===== src/rtl/proc_pkg.sv =====
// Shared definitions for the two-stage processor: default widths, the NOP word
// and the fetch-stage state encoding.
package proc_pkg;

    localparam int          DBITS_DEF   = 32;
    localparam int          IMEM_AW_DEF = 8;
    localparam logic [31:0] NOP_WORD    = 32'h0000_0000;

    typedef enum logic [1:0] {
        BOOT = 2'd0,
        RUN  = 2'd1,
        HALT = 2'd2
    } fetch_state_e;

endpackage


===== src/rtl/ifex_reg.sv =====
// IF/EX pipeline register with hold and squash controls.
// load=1 captures the fetch PC fields; squash=1 forces a NOP bubble in place of the instruction.
module ifex_reg
    import proc_pkg::*;
#(
    parameter int          DBITS = DBITS_DEF,
    parameter logic [31:0] NOP   = NOP_WORD
) (
    input  logic             clk,
    input  logic             reset,
    input  logic             load,
    input  logic             squash,
    input  logic [31:0]      next_inst,
    input  logic [DBITS-1:0] next_pc,
    output logic [31:0]      inst,
    output logic [DBITS-1:0] pc,
    output logic [DBITS-1:0] pcplus4,
    output logic             valid
);

    always_ff @(posedge clk or negedge reset) begin
        if (!reset) begin
            inst    <= NOP;
            pc      <= '0;
            pcplus4 <= '0;
            valid   <= 1'b0;
        end else begin
            if (load) begin
                pc      <= next_pc;
                pcplus4 <= next_pc + DBITS'(4);
            end
            // A squash wins over a load so redirects still record the squashed slot's PC.
            if (squash) begin
                inst  <= NOP;
                valid <= 1'b0;
            end else if (load) begin
                inst  <= next_inst;
                valid <= 1'b1;
            end
        end
    end

endmodule


===== src/rtl/fetch_stage.sv =====
// Instruction-fetch stage: owns the PC, addresses instruction memory and feeds the
// IF/EX register. Handles PLL-lock boot, stall, redirect with squash and halt.
module fetch_stage
    import proc_pkg::*;
#(
    parameter int               DBITS    = DBITS_DEF,
    parameter int               IMEM_AW  = IMEM_AW_DEF,
    parameter logic [DBITS-1:0] START_PC = '0,
    parameter logic [31:0]      NOP      = NOP_WORD
) (
    input  logic               clk,
    input  logic               reset,
    input  logic               pll_locked,
    input  logic               stall,
    input  logic               redirect,
    input  logic [DBITS-1:0]   redirect_pc,
    input  logic               halt,
    output logic [IMEM_AW-1:0] imem_addr,
    input  logic [31:0]        imem_data,
    output logic [DBITS-1:0]   pc_out,
    output logic [31:0]        ifex_inst,
    output logic [DBITS-1:0]   ifex_pc,
    output logic [DBITS-1:0]   ifex_pcplus4,
    output logic               ifex_valid,
    output logic               align_err,
    output logic               halted,
    output fetch_state_e       state
);

    logic [DBITS-1:0] pc_q;
    logic             run;
    logic             do_halt;
    logic             do_redirect;
    logic             do_fetch;
    logic             reg_load;
    logic             reg_squash;

    assign pc_out    = pc_q;
    assign imem_addr = pc_q[IMEM_AW+1:2];

    // Per-edge priority in RUN: halt > redirect > stall > normal fetch.
    always_comb begin
        run         = (state == RUN);
        do_halt     = run && halt;
        do_redirect = run && !halt && redirect;
        do_fetch    = run && !halt && !redirect && !stall;
        reg_load    = do_redirect || do_fetch;
        reg_squash  = do_halt || do_redirect;
    end

    always_ff @(posedge clk or negedge reset) begin
        if (!reset) begin
            state     <= BOOT;
            pc_q      <= START_PC;
            align_err <= 1'b0;
            halted    <= 1'b0;
        end else begin
            case (state)
                BOOT: begin
                    if (pll_locked) state <= RUN;
                end
                RUN: begin
                    if (halt) begin
                        state  <= HALT;
                        halted <= 1'b1;
                    end else if (redirect) begin
                        pc_q <= {redirect_pc[DBITS-1:2], 2'b00};
                        if (redirect_pc[1:0] != 2'b00) align_err <= 1'b1;
                    end else if (!stall) begin
                        pc_q <= pc_q + DBITS'(4);
                    end
                end
                HALT: begin
                    // Only reset leaves HALT.
                end
                default: state <= BOOT;
            endcase
        end
    end

    ifex_reg #(
        .DBITS (DBITS),
        .NOP   (NOP)
    ) u_ifex_reg (
        .clk       (clk),
        .reset     (reset),
        .load      (reg_load),
        .squash    (reg_squash),
        .next_inst (imem_data),
        .next_pc   (pc_q),
        .inst      (ifex_inst),
        .pc        (ifex_pc),
        .pcplus4   (ifex_pcplus4),
        .valid     (ifex_valid)
    );

endmodule

===== config.mk =====
export PLATFORM = ihp-sg13g2
export DESIGN_NAME = fetch_stage
export DESIGN_NICKNAME = d
export VERILOG_FILES = /design/src/rtl/proc_pkg.sv /design/src/rtl/ifex_reg.sv /design/src/rtl/fetch_stage.sv
export SDC_FILE = /design/constraint.sdc
export NUM_CORES = 1
export LEC_CHECK = 0
export BUFFER_PORTS_ARGS = -buffer_cell sg13g2_buf_2
export CAP_MARGIN = 20
export CORE_UTILIZATION = 56
export CTS_CLUSTER_DIAMETER = 40
export DETAILED_ROUTE_END_ITERATION = 16
export GPL_ROUTABILITY_DRIVEN = 0
export PLACE_DENSITY = 0.95
export RECOVER_POWER = 25
export SYNTH_ARGS = -nofsm -noshare
export SYNTH_HDL_FRONTEND = slang
export SYNTH_SLANG_ARGS = --single-unit

===== constraint.sdc =====
create_clock -name clk -period 1.93 [get_ports clk]
set_input_delay 0.193 -clock clk [delete_from_list [all_inputs] [get_ports clk]]
set_output_delay 0.193 -clock clk [all_outputs]
set_load 0.05 [all_outputs]

Yosys cells after proc, flatten, opt, wreduce, memory -nomap -nowiden
Index checks and enable logic that the tools add are counted.
W data, S select, Z words.
{"block": "word_totals", "out_inout_bits": 141, "ff_bits": 133, "inputBits": 70}
{"block": "classes", "bitwise_logic": 2, "n_mux": 9, "eq_ne": 5, "reduce_logical": 17, "addsub": 1}
{"op": "$mux W32", "count": 4}
{"op": "$add A32 B3 Y32 const B", "count": 1}
{"op": "$pmux W2 S3", "count": 1}
{"op": "$reduce_and A3 Y1", "count": 2}
{"op": "$logic_and A1 B1 Y1", "count": 5}
{"op": "$mux W2", "count": 2}
{"op": "$ne A2 B2 Y1 const B", "count": 2}
{"op": "$reduce_and A4 Y1", "count": 1}
{"op": "$reduce_bool A2 Y1", "count": 2}
{"op": "$logic_not A1 Y1", "count": 3}
{"op": "$eq A2 B1 Y1 const B", "count": 1}
{"op": "$eq A2 B2 Y1 const B", "count": 1}
{"op": "$logic_not A2 Y1", "count": 1}
{"op": "$logic_or A1 B1 Y1", "count": 2}
{"op": "$mux W1", "count": 2}
{"op": "$ne A2 B1 Y1 const B", "count": 1}
{"op": "$not A1 Y1", "count": 2}
{"op": "$reduce_and A2 Y1", "count": 1}

Longest topological paths before layout
Gate-level depths: netlist (run 1).
{"block": "depth", "depth_word": 7, "depth_mapped": 9}

Cells and area by module
Synthesis (run 1) repeated with hierarchy kept, for this count alone.
{"block": "hier_totals", "cells_unflattened": 712, "area_unflattened_um2": 11858.5}
{"mod": "ifex_reg", "area_per_inst_um2": 7927.0, "seq_area_each_um2": 4653.9, "cells_per_inst": 435, "instances": 1}
{"mod": "fetch_stage", "area_per_inst_um2": 3931.5, "seq_area_each_um2": 1665.6, "cells_per_inst": 277, "instances": 1}

Worst setup path after synthesis (run 1)
Ideal clock, no wire load.
{"block": "synth_timing", "path_kind": "reg2reg", "start": "reg pc_q[2] (netlist: pc_out[2])", "end": "reg pc_q[19] (netlist: pc_out[19])", "setup_time_ns": 0.138, "arrival_time_ns": 1.380, "path_stages_with_launch": 8, "path_buffers": 2, "setup_slack_ns": 0.412, "period_less_slack_ns": 1.518, "path_cell_list": "dfrbpq_1 buf_16 nand4_1 buf_4 nor4_2 and3_1 o21ai_1 a221oi_1"}
{"block": "synth_via", "elab_chain_cells": 3}
{"element": "from (decl)", "line": "fetch_stage.sv:30", "text": "logic [DBITS-1:0] pc_q;"}
{"element": "from (signal assigned)", "line": "fetch_stage.sv:67", "text": "pc_q <= {redirect_pc[DBITS-1:2], 2'b00};"}
{"element": "from (signal assigned)", "line": "fetch_stage.sv:70", "text": "pc_q <= pc_q + DBITS'(4);"}
{"element": "$add A32 B3 Y32", "line": "fetch_stage.sv:70"}
{"element": "$mux W32", "line": "fetch_stage.sv:69", "text": "end else if (!stall) begin"}
{"element": "$mux W32", "line": "fetch_stage.sv:66", "text": "end else if (redirect) begin"}
No other way between the ends. The select of a mux whose other input is x is not followed.
A chain may end at the register's enable or synchronous reset.

Worst setup path in the final report (run 1)
{"block": "layout_timing", "start": "reg state[0]", "end": "reg u_ifex_reg.pc[14]"}
{"block": "layout_via", "elab_chain_cells": 5, "elab_cells_between_ends": 6, "cone_classes": "1 x eq/ne; 5 x reduce/logical"}
{"element": "from (decl)", "line": "fetch_stage.sv:27", "text": "output fetch_state_e state"}
{"element": "from (signal assigned)", "line": "fetch_stage.sv:53", "text": "state <= BOOT;"}
{"element": "from (signal assigned)", "line": "fetch_stage.sv:60", "text": "if (pll_locked) state <= RUN;"}
{"element": "from (signal assigned)", "line": "fetch_stage.sv:64", "text": "state <= HALT;"}
{"element": "$eq A2 B1 Y1 (*)", "line": "fetch_stage.sv:43", "text": "run = (state == RUN);"}
{"element": "$logic_and A1 B1 Y1 (*)", "line": "fetch_stage.sv:45, fetch_stage.sv:46"}
{"element": "$logic_and A1 B1 Y1 (2 in series)", "line": "fetch_stage.sv:46", "text": "do_fetch = run && !halt && !redirect && !stall;"}
{"element": "$logic_or A1 B1 Y1 (*)", "line": "fetch_stage.sv:47", "text": "reg_load = do_redirect || do_fetch;"}
{"element": "to (signal assigned)", "line": "ifex_reg.sv:29", "text": "pc <= next_pc;"}
{"element": "to (decl)", "line": "ifex_reg.sv:16", "text": "output logic [DBITS-1:0] pc,"}
Mark *: on every way between the ends. The rest lies on a longest branch, timed or not.

==> results of run 1 <==
==> metal layers <==
metal   vias to the layer above  part of all wire, %
Metal1                     2821                    -
Metal2                     2598                   49
Metal3                      236                   46
Metal4                        2                  5.2
Metal5                        -                0.065
==> area by class of cell <==
cell class | count | share of cell area [%]
flip-flops and latches | 127 | 42.39
inverters | 52 | 1.928
tie cells | 6 | 0.2967
multi-input cells | 382 | 26.90
clock inverters | 1 | 0.03708
repair buffers | 298 | 18.21
clock buffers | 49 | 10.25
==> worst paths after layout <==
path / depth (start not counted) / slack [ps] / start / endpoint
min in group asynchronous: 1 / 140 / reset / pc_out[29]$_DFFE_PN0P_
setup / recovery: 7 / 270 / state[0]$_DFFE_PN0P_ / u_ifex_reg.pc[14]$_DFFE_PN0P_
hold / removal: 3 / 20 / imem_data[22] / u_ifex_reg.inst[22]$_DFFE_PN0P_
setup reg to reg: 7 / 270 / state[0]$_DFFE_PN0P_ / u_ifex_reg.pc[14]$_DFFE_PN0P_
hold reg to reg: 2 / 280 / u_ifex_reg.pcplus4[2]$_DFFE_PN0P_ / u_ifex_reg.pcplus4[2]$_DFFE_PN0P_
max in group asynchronous: 4 / 1100 / reset / u_ifex_reg.inst[22]$_DFFE_PN0P_
==> flip-flops by register name, summed over array words and instances, names as in the netlist <==
register / flops
u_ifex_reg.inst: 32
u_ifex_reg.pc: 30
u_ifex_reg.valid: 1
state: 2
halted: 1
align_err: 1
u_ifex_reg.pcplus4: 30
pc_out: 30
==> synthesized netlist by cell type (all sizes together) <==
master	n
nand3	13
a221oi	3
xnor2	19
nand4	8
tielo	1
or3	1
a21oi	12
inv	52
buf	73
nor3	14
a21o	7
and2	8
dfrbpq	127
nand2b	13
and3	6
and4	8
mux2	19
nand2	61
or4	1
xor2	10
nor2b	1
o21ai	89
nor2	25
nor4	9
a22oi	49
nand3b	6
==> where the power goes <==
part	internal, W	total [W]	switching [W]
sequential	0.00352	0.00352	0
clock	0.00245	0.00343	0.000976
combinational	0.0000707	0.000166	0.0000952
total	0.00605	0.00712	0.00107
==> kinds of logic (layout without fill, tap and decap cells) <==
logic type | Yosys count | count (layout) | synth area share [%]
buf+inv | 125 | 400 | 8.872
other cells | 1 | 6 | 0.06500
compound gates | 160 | 160 | 14.15
simple gates | 174 | 174 | 14.33
xor+xnor | 29 | 29 | 3.770
flops | 127 | 127 | 55.72
mux | 19 | 19 | 3.087
==> metrics by stage <==
stage / total power (W) / hold WS [ps] / setup WS [ps] / cell area, um2 / utilization, %
after floorplan: 0.003601 / 290.0 / 411.8 / 11200 / -
after global placement: 0.003694 / 270.1 / 412.9 / 12990 / 67.90
after detailed placement: 0.003698 / 275.8 / 291.8 / 12990 / 67.90
after CTS: 0.007114 / 1.668 / 287.0 / 14570 / 76.13
after global routing: 0.007275 / 3.287 / 112.5 / 14680 / 76.70
final: 0.007117 / 22.13 / 271.8 / 14680 / 76.70
==> critical path: stages (launching register included) <==
cell	delay [ps]
dfrbpq_1	210
nor2b_1	210
nand3_1	250
buf_1	200
buf_1	170
buf_1	170
buf_1	180
mux2_1	170
==> impl_metrics.yaml, run 1 <==
status:
  status: "complete, but fails checks"
  violations: "max-fanout violations"
global_route:
  use_metal4_pct: 0.2623
  use_metal3_pct: 18.30
  antenna_found_initial: 0
  grt_max_degree: 17
  track_usage_pct: 11.47
  gr-total-overflow: 0
  use_metal2_pct: 28.43
  grt_pass1_wl_um: 40320
  grt_pass1_vias: 5501
  busiest_layer: "Metal2"
synthesis:
  synthTopCellsByArea: "dfrbpq_1, o21ai_1, a22oi_1"
  syn-mean-instance-area_um2: 17.59
  yosysUniqueCellTypes: 33
  yosys_warnings: 1
  syn-cell-area_um2: 11170
  yosys.area.top_type: "dfrbpq_1"
  yosysTopAreaCellShare_pct: 55.72
  synth_cells: 635
  ys_seq_area_share_pct: 55.72
  ys_seq_elements: 127
finish:
  stdcell_count: 915
  regArea_um2: 6222
  synthToLayoutAreaGrowth_pct: 31.44
  fin_nets: 986
  layout_common_cells: "buf_2, dfrbpq_1, o21ai_1"
  drive_above_1_share_pct: 28.63
  layout_commonest_cell: "buf_2"
  diodes: 0
  multiInputGateArea_um2: 3948
  fillers: 701
cts:
  clock-sinks: 127
  insertion_delay_ps: 360
  cts_resized: 0
  htree_levels: 5
  clockBufferDepth: 3
  root_buffer: "buf_8"
  cts_setup_buffers: 0
  numCtsBuffers: 49
  holdBufCountCts: 4
  clk_pin_slew_ps: 20
  cts_tree: "built"
floorplanning:
  coreArea_um2: 19140
  ios: 211
  dieArea_um2: 31050
  die_w_um: 176.2
  row_count: 36
  num_tap_cells: 0
  initial_core_util_pct: 58.35
  die_h_um: 176.2
timing:
  fin_skew_ps: 6.685
  slew_headroom_pct: 83.81
  hold_viol: 0
  fin_crit_ps: 1658
  drv_fanout: 1
  fmax_mhz: 603.1
  setup_viol_count_final: 0
  tns_ps: 0
  rsz0062_at_grt: "no"
  drv_slew: 0
  fin_crit_sh_pct: 85.92
  tightest_slew_ps: 406.0
flow_run:
  max_cap_violations: 0
detailed_routing:
  dr_wl_metal3_um: 12700
  postRouteWirelength_um: 27540
  drt_iter0_markers: 396
  wl_metal4_um: 1422
  wl_per_cell_um: 30.10
  via_per_inst: 6.183
  firstDrtPassIters: 4
  drc: 0
  wl_metal2_um: 13400
  num_vias: 5657
  ant_nets: 0
power_and_ir_drop:
  power.density_nw_per_um2: 484.8
  ir_drop_uv: 7525
  leakage_nw: 420.4
placement:
  numPortBuffers: 204
  post-place-cells: 854
  hpwl_um: 20890
hold_path:
  worstHoldPathType: "input port to register"
setup_path:
  worst_setup_path_end_kind: "register"
  crit_type: "register to register"
  cp.arrival_ps: 1900
  startpoint_type: "register"
  path_max_fanout: 8
  cp.required_ps: 2170
Power figures use the tool's default switching activity.
==> run 2, diff against run 1 <==
--- a/config.mk
+++ b/config.mk
@@ -7,7 +7,9 @@
 export LEC_CHECK = 0
 export BUFFER_PORTS_ARGS = -buffer_cell sg13g2_buf_2
 export CAP_MARGIN = 20
-export CORE_UTILIZATION = 56
+export CELL_PAD_IN_SITES_DETAIL_PLACEMENT = 1
+export CELL_PAD_IN_SITES_GLOBAL_PLACEMENT = 2
+export CORE_UTILIZATION = 36
 export CTS_CLUSTER_DIAMETER = 40
 export DETAILED_ROUTE_END_ITERATION = 16
 export GPL_ROUTABILITY_DRIVEN = 0
==> run 2 against run 1 <==
The run still ends with max-fanout violations unresolved; sequential power is essentially flat; clock skew grew 5.1 ps; utilization shrank 28 points; power grew 0.84%; critical path depth is the same; final cell count grew 3.1%; sequential share of layout area shrank 0.91 points; sequential cell count is the same; first-iteration DRC count shrank 30%; clock-buffer cell count is the same; largest power group unchanged.
==> impl_metrics.yaml, run 2 (synthesis gave the netlist of run 1 again) <==
timing:
  drv_fanout: 1
  rsz0062_at_grt: "no"
  tns_ps: 0
  drv_slew: 0
  tightest_slew_ps: 447.9
  fmax_mhz: 616.9
  hold_viol: 0
  slew_headroom_pct: 82.14
  fin_skew_ps: 11.75
  fin_crit_sh_pct: 83.99
  fin_crit_ps: 1621
  setup_viol_count_final: 0
finish:
  top_register: "u_ifex_reg.inst"
  drive_above_1_share_pct: 27.78
  regArea_um2: 6222
  fin_nets: 1014
  layout_common_cells: "buf_2, dfrbpq_1, buf_1"
  multiInputGateArea_um2: 3948
  synthToLayoutAreaGrowth_pct: 34.33
  diodes: 0
  final_core_util_pct: 49.11
  largest_reg_flops: 32
  layout_commonest_cell: "buf_2"
  fillers: 2058
detailed_routing:
  num_vias: 5788
  postRouteWirelength_um: 31160
  drc: 0
  wl_per_cell_um: 33.04
  drt_iter0_markers: 276
  via_per_inst: 6.138
  firstDrtPassIters: 4
  ant_nets: 0
power_and_ir_drop:
  leakage_nw: 997.8
  power.density_nw_per_um2: 478.4
  ir_drop_uv: 5342
flow_run:
  max_cap_violations: 0
hold_path:
  worstHoldPathType: "input port to register"
  holdPathEnd: "u_ifex_reg.inst[4]$_DFFE_PN0P_"
  hold_path_startpoint: "imem_data[4]"
  worstHoldPathCells: 3
setup_path:
  cp_num_cells: 7
  reg2reg_slack_ps: 310
  rr_endpoint: "align_err$_DFFE_PN0P_"
  crit_path_cell_trace: "nor2b_1 -> nand3_1 -> buf_1 -> nor2_1 -> o21ai_1 -> dlygate4sd3_1 -> nand2b_1"
  cp.arrival_ps: 1880
  crit_family: "simple AND/OR/NAND/NOR gates"
  startpoint_type: "register"
  r2r_start: "state[0]$_DFFE_PN0P_"
  worst-path-buf-inv: 2
  worst_setup_path_end_kind: "register"
  cp.required_ps: 2190
  crit_type: "register to register"
  path_max_fanout: 7
  ff2ff_path_depth: 7
  max_stage_delay_ps: 400
  crit_slowest_cell: "dlygate4sd3_1"
floorplanning:
  ios: 211
  die_h_um: 211.1
  dieArea_um2: 44580
  coreArea_um2: 30550
  num_tap_cells: 0
  row_count: 46
  die_w_um: 211.1
  initial_core_util_pct: 36.56
global_route:
  antenna_found_initial: 0
  grt_pass1_wl_um: 46180
  grt_max_degree: 17
  grt_pass1_vias: 6106
  gr-total-overflow: 0
  track_usage_pct: 9.178
status:
  status: "complete, but fails checks"
  violations: "max-fanout violations"
cts:
  clock-sinks: 127
  cts_resized: 0
  root_buffer: "buf_8"
  insertion_delay_ps: 370
  clockBufferDepth: 3
  cts_tree: "built"
  clk_pin_slew_ps: 20
  numCtsBuffers: 49
  htree_levels: 5
placement:
  hpwl_um: 23450
  numPortBuffers: 204
-- run 2: metrics by stage --
stage               setup WS (ps)  power (W)  std cells  instance area [um2]  hold slack [ps]
floorplan                   411.8   0.003601        640                11200            290.0
global placement            338.2   0.003701        865                13040            272.2
detailed placement          318.4   0.003704        865                13040            276.0
CTS                         319.9   0.007187        935                14870           0.7460
global route                65.00   0.007351        943                15000           -8.048
finish                      309.0   0.007177        943                15000            22.92
-- run 2: report_power, final --
group | switching (W) | internal [W]
Combinational | 0.000104 | 0.0000884
Sequential | 0 | 0.00352
Clock | 0.00101 | 0.00245
Total | 0.00111 | 0.00607
-- run 2: layer usage --
layer	GRT usage (%)	wire length, um	vias to the layer above
Metal3	13.67	12980	107
Metal2	24.11	17340	2805
Metal4	0.09933	832	2
Metal5	0	1	-
Metal1	-	-	2874
-- run 2: layout make-up --
class,instances,area share [%]
Clock buffer,49,10.03
Clock inverter,1,0.03628
Inverter,52,1.887
Multi-Input combinational cell,382,26.32
Sequential cell,127,41.47
Tie cell,6,0.2903
Timing Repair Buffer,326,19.97
-- run 2: worst max path at each step --
| stage | startpoint | endpoint |
|---|---|---|
| floorplan | pc_out[2]$_DFFE_PN0P_ | pc_out[19]$_DFFE_PN0P_ |
| global placement | pc_out[9]$_DFFE_PN0P_ | pc_out[12]$_DFFE_PN0P_ |
| detailed placement | state[0]$_DFFE_PN0P_ | u_ifex_reg.inst[17]$_DFFE_PN0P_ |
| CTS | state[0]$_DFFE_PN0P_ | u_ifex_reg.inst[17]$_DFFE_PN0P_ |
| global route | state[0]$_DFFE_PN0P_ | align_err$_DFFE_PN0P_ |
| finish | state[0]$_DFFE_PN0P_ | align_err$_DFFE_PN0P_ |
-- run 2: worst reg2reg max path, stage delays in order, from the launching register on --
cell and delay [ps]:
dfrbpq_1 210, nor2b_1 230, nand3_1 170, buf_1 170, nor2_1 210, o21ai_1 80
dlygate4sd3_1 400, nand2b_1 40
-- run 2: timing repair --
action,CTS,global route
endpoints found under the setup margin,0,0
setup buffers,0,0
hold endpoints to repair,20,7
hold buffers,20,8
==> run 3, diff against run 2 <==
--- a/config.mk
+++ b/config.mk
@@ -9,11 +9,11 @@
 export CAP_MARGIN = 20
 export CELL_PAD_IN_SITES_DETAIL_PLACEMENT = 1
 export CELL_PAD_IN_SITES_GLOBAL_PLACEMENT = 2
-export CORE_UTILIZATION = 36
+export CORE_UTILIZATION = 34
 export CTS_CLUSTER_DIAMETER = 40
 export DETAILED_ROUTE_END_ITERATION = 16
 export GPL_ROUTABILITY_DRIVEN = 0
-export PLACE_DENSITY = 0.95
+export PLACE_DENSITY = 0.92
 export RECOVER_POWER = 25
 export SYNTH_ARGS = -nofsm -noshare
 export SYNTH_HDL_FRONTEND = slang
==> constraint.sdc (replaced) <==
create_clock -name clk -period 1.5 [get_ports clk]
set_input_delay 0.15 -clock clk [delete_from_list [all_inputs] [get_ports clk]]
set_output_delay 0.15 -clock clk [all_outputs]
set_load 0.05 [all_outputs]
==> run 3 against run 2 <==
The flow still finishes with violations (max-fanout violations); worst hold slack got worse by 8.1 ps; non-clock buffer count up 36; clock-buffer cell count up 2; critical path type unchanged; global-route usage is 0.22 points lower; sequential cell count stayed put; sequential share of layout area fell by 1.2 points.
==> impl_metrics.yaml, run 3 (synthesis gave the netlist of run 1 again) <==
setup_path:
  reg2reg_slack_ps: 120
  cp.required_ps: 1740
  crit_type: "register to register"
  startpoint_type: "register"
  worst_setup_path_end_kind: "register"
  cp.arrival_ps: 1620
  path_max_fanout: 6
finish:
  layout_common_cells: "buf_2, dfrbpq_1, buf_1"
  layout_commonest_cell: "buf_2"
  largest_reg_flops: 32
  synthToLayoutAreaGrowth_pct: 38.28
  top_register: "u_ifex_reg.inst"
  stdcell_count: 981
  diodes: 0
  finalInstanceArea_um2: 15440
  drive_above_1_share_pct: 27.42
  fin_nets: 1050
flow_run:
  max_cap_violations: 0
status:
  violations: "max-fanout violations"
  status: "complete, but fails checks"
timing:
  fin_skew_ps: 7.147
  hold_ws_ps: 14.87
  tightest_slew_ps: 346.8
  rsz0062_at_grt: "no"
  fin_crit_ps: 1380
  tns_ps: 0
  drv_fanout: 1
  fmax_mhz: 724.4
  fin_crit_sh_pct: 92.03
  drv_slew: 0
  slew_headroom_pct: 86.17
  hold_viol: 0
  setup_ws_ps: 119.5
  setup_viol_count_final: 0
placement:
  place_area_um2: 13240
  hpwl_um: 24050
  pre_cts_slack_ps: 35.43
  numPortBuffers: 204
  post-place-cells: 886
cts:
  htree_levels: 5
  root_buffer: "buf_8"
  clockBufferDepth: 3
  clk_pin_slew_ps: 20
  clock-sinks: 127
  insertion_delay_ps: 370
  numCtsBuffers: 49
  cts_tree: "built"
detailed_routing:
  drt_iter0_markers: 288
  num_vias: 5823
  postRouteWirelength_um: 32070
  wl_metal4_um: 1208
  via_per_inst: 5.936
  wl_per_cell_um: 32.69
  ant_nets: 0
  firstDrtPassIters: 4
  drc: 0
  wl_metal2_um: 17840
  dr_wl_metal3_um: 13020
global_route:
  grt_max_degree: 17
  track_usage_pct: 8.958
  grt_pass1_wl_um: 47510
  antenna_found_initial: 0
  grt_pass1_vias: 6238
  gr-total-overflow: 0
hold_path:
  worstHoldPathType: "input port to register"
floorplanning:
  ios: 211
  dieArea_um2: 46760
  num_tap_cells: 0
  coreArea_um2: 32150
  row_count: 47
  die_h_um: 216.2
  initial_core_util_pct: 34.74
  die_w_um: 216.2
power_and_ir_drop:
  ir_drop_uv: 13180
  leakage_nw: 1064
  power.density_nw_per_um2: 602.0
## run 3: cell types whose count changed in the layout (fill, tap and decap cells not counted), sizes merged
cell	delta
buf	+26
dlygate4sd3	+12
## run 3: what timing repair did
action	CTS	global route
endpoints found under the hold margin	38	2
setup buffers	0	3
hold buffers	38	2
setup endpoints to repair	0	34
resized for setup	0	1
## run 3: final timing paths
kind / startpoint / end / cells after the start
max: pc_out[14]$_DFFE_PN0P_ / u_ifex_reg.pcplus4[21]$_DFFE_PN0P_ / 6
min: redirect_pc[11] / pc_out[11]$_DFFE_PN0P_ / 3
max reg2reg: pc_out[14]$_DFFE_PN0P_ / u_ifex_reg.pcplus4[21]$_DFFE_PN0P_ / 6
min reg2reg: halted$_DFFE_PN0P_ / halted$_DFFE_PN0P_ / 1
max in group asynchronous: reset / pc_out[28]$_DFFE_PN0P_ / 4
min in group asynchronous: reset / u_ifex_reg.inst[0]$_DFFE_PN0P_ / 2
## run 3: worst max-delay path: stages, from the launching register on
cell      delay (ps)
dfrbpq_1         200
and4_1           210
and4_1           260
buf_1            160
nand3_1          170
xor2_1           140
o21ai_1           90
## run 3: layer usage
metal   vias up  global-route usage, %  share of wire, %
Metal5        -                      0                 0
Metal4        0                 0.4479               3.8
Metal3      112                  12.87                41
Metal2     2752                  23.78                56
Metal1     2959                      -                 -
## run 3: cell type report
| class | instances | area (um2) |
|---|---|---|
| clock inverters | 1 | 5.443 |
| tie cells | 6 | 43.55 |
| flip-flops and latches | 127 | 6225 |
| clock buffers | 51 | 1519 |
| fillers | 2183 | 16710 |
| repair buffers | 362 | 3407 |
| inverters | 52 | 283.0 |
| multi-input cells | 382 | 3959 |
## run 3: metrics by stage
stage                     util (%)  power [W]
after global routing         48.03   0.009515
after detailed placement     41.18   0.004771
after global placement       41.16   0.004765
final                        48.03   0.009296
after CTS                    47.85   0.009311
after floorplan                  -   0.004634
## run 3: power by group
part	switching, W	internal, W	total (W)
clock	0.00132	0.00317	0.00449
combinational	0.000138	0.000135	0.000273
sequential	0	0.00453	0.00453
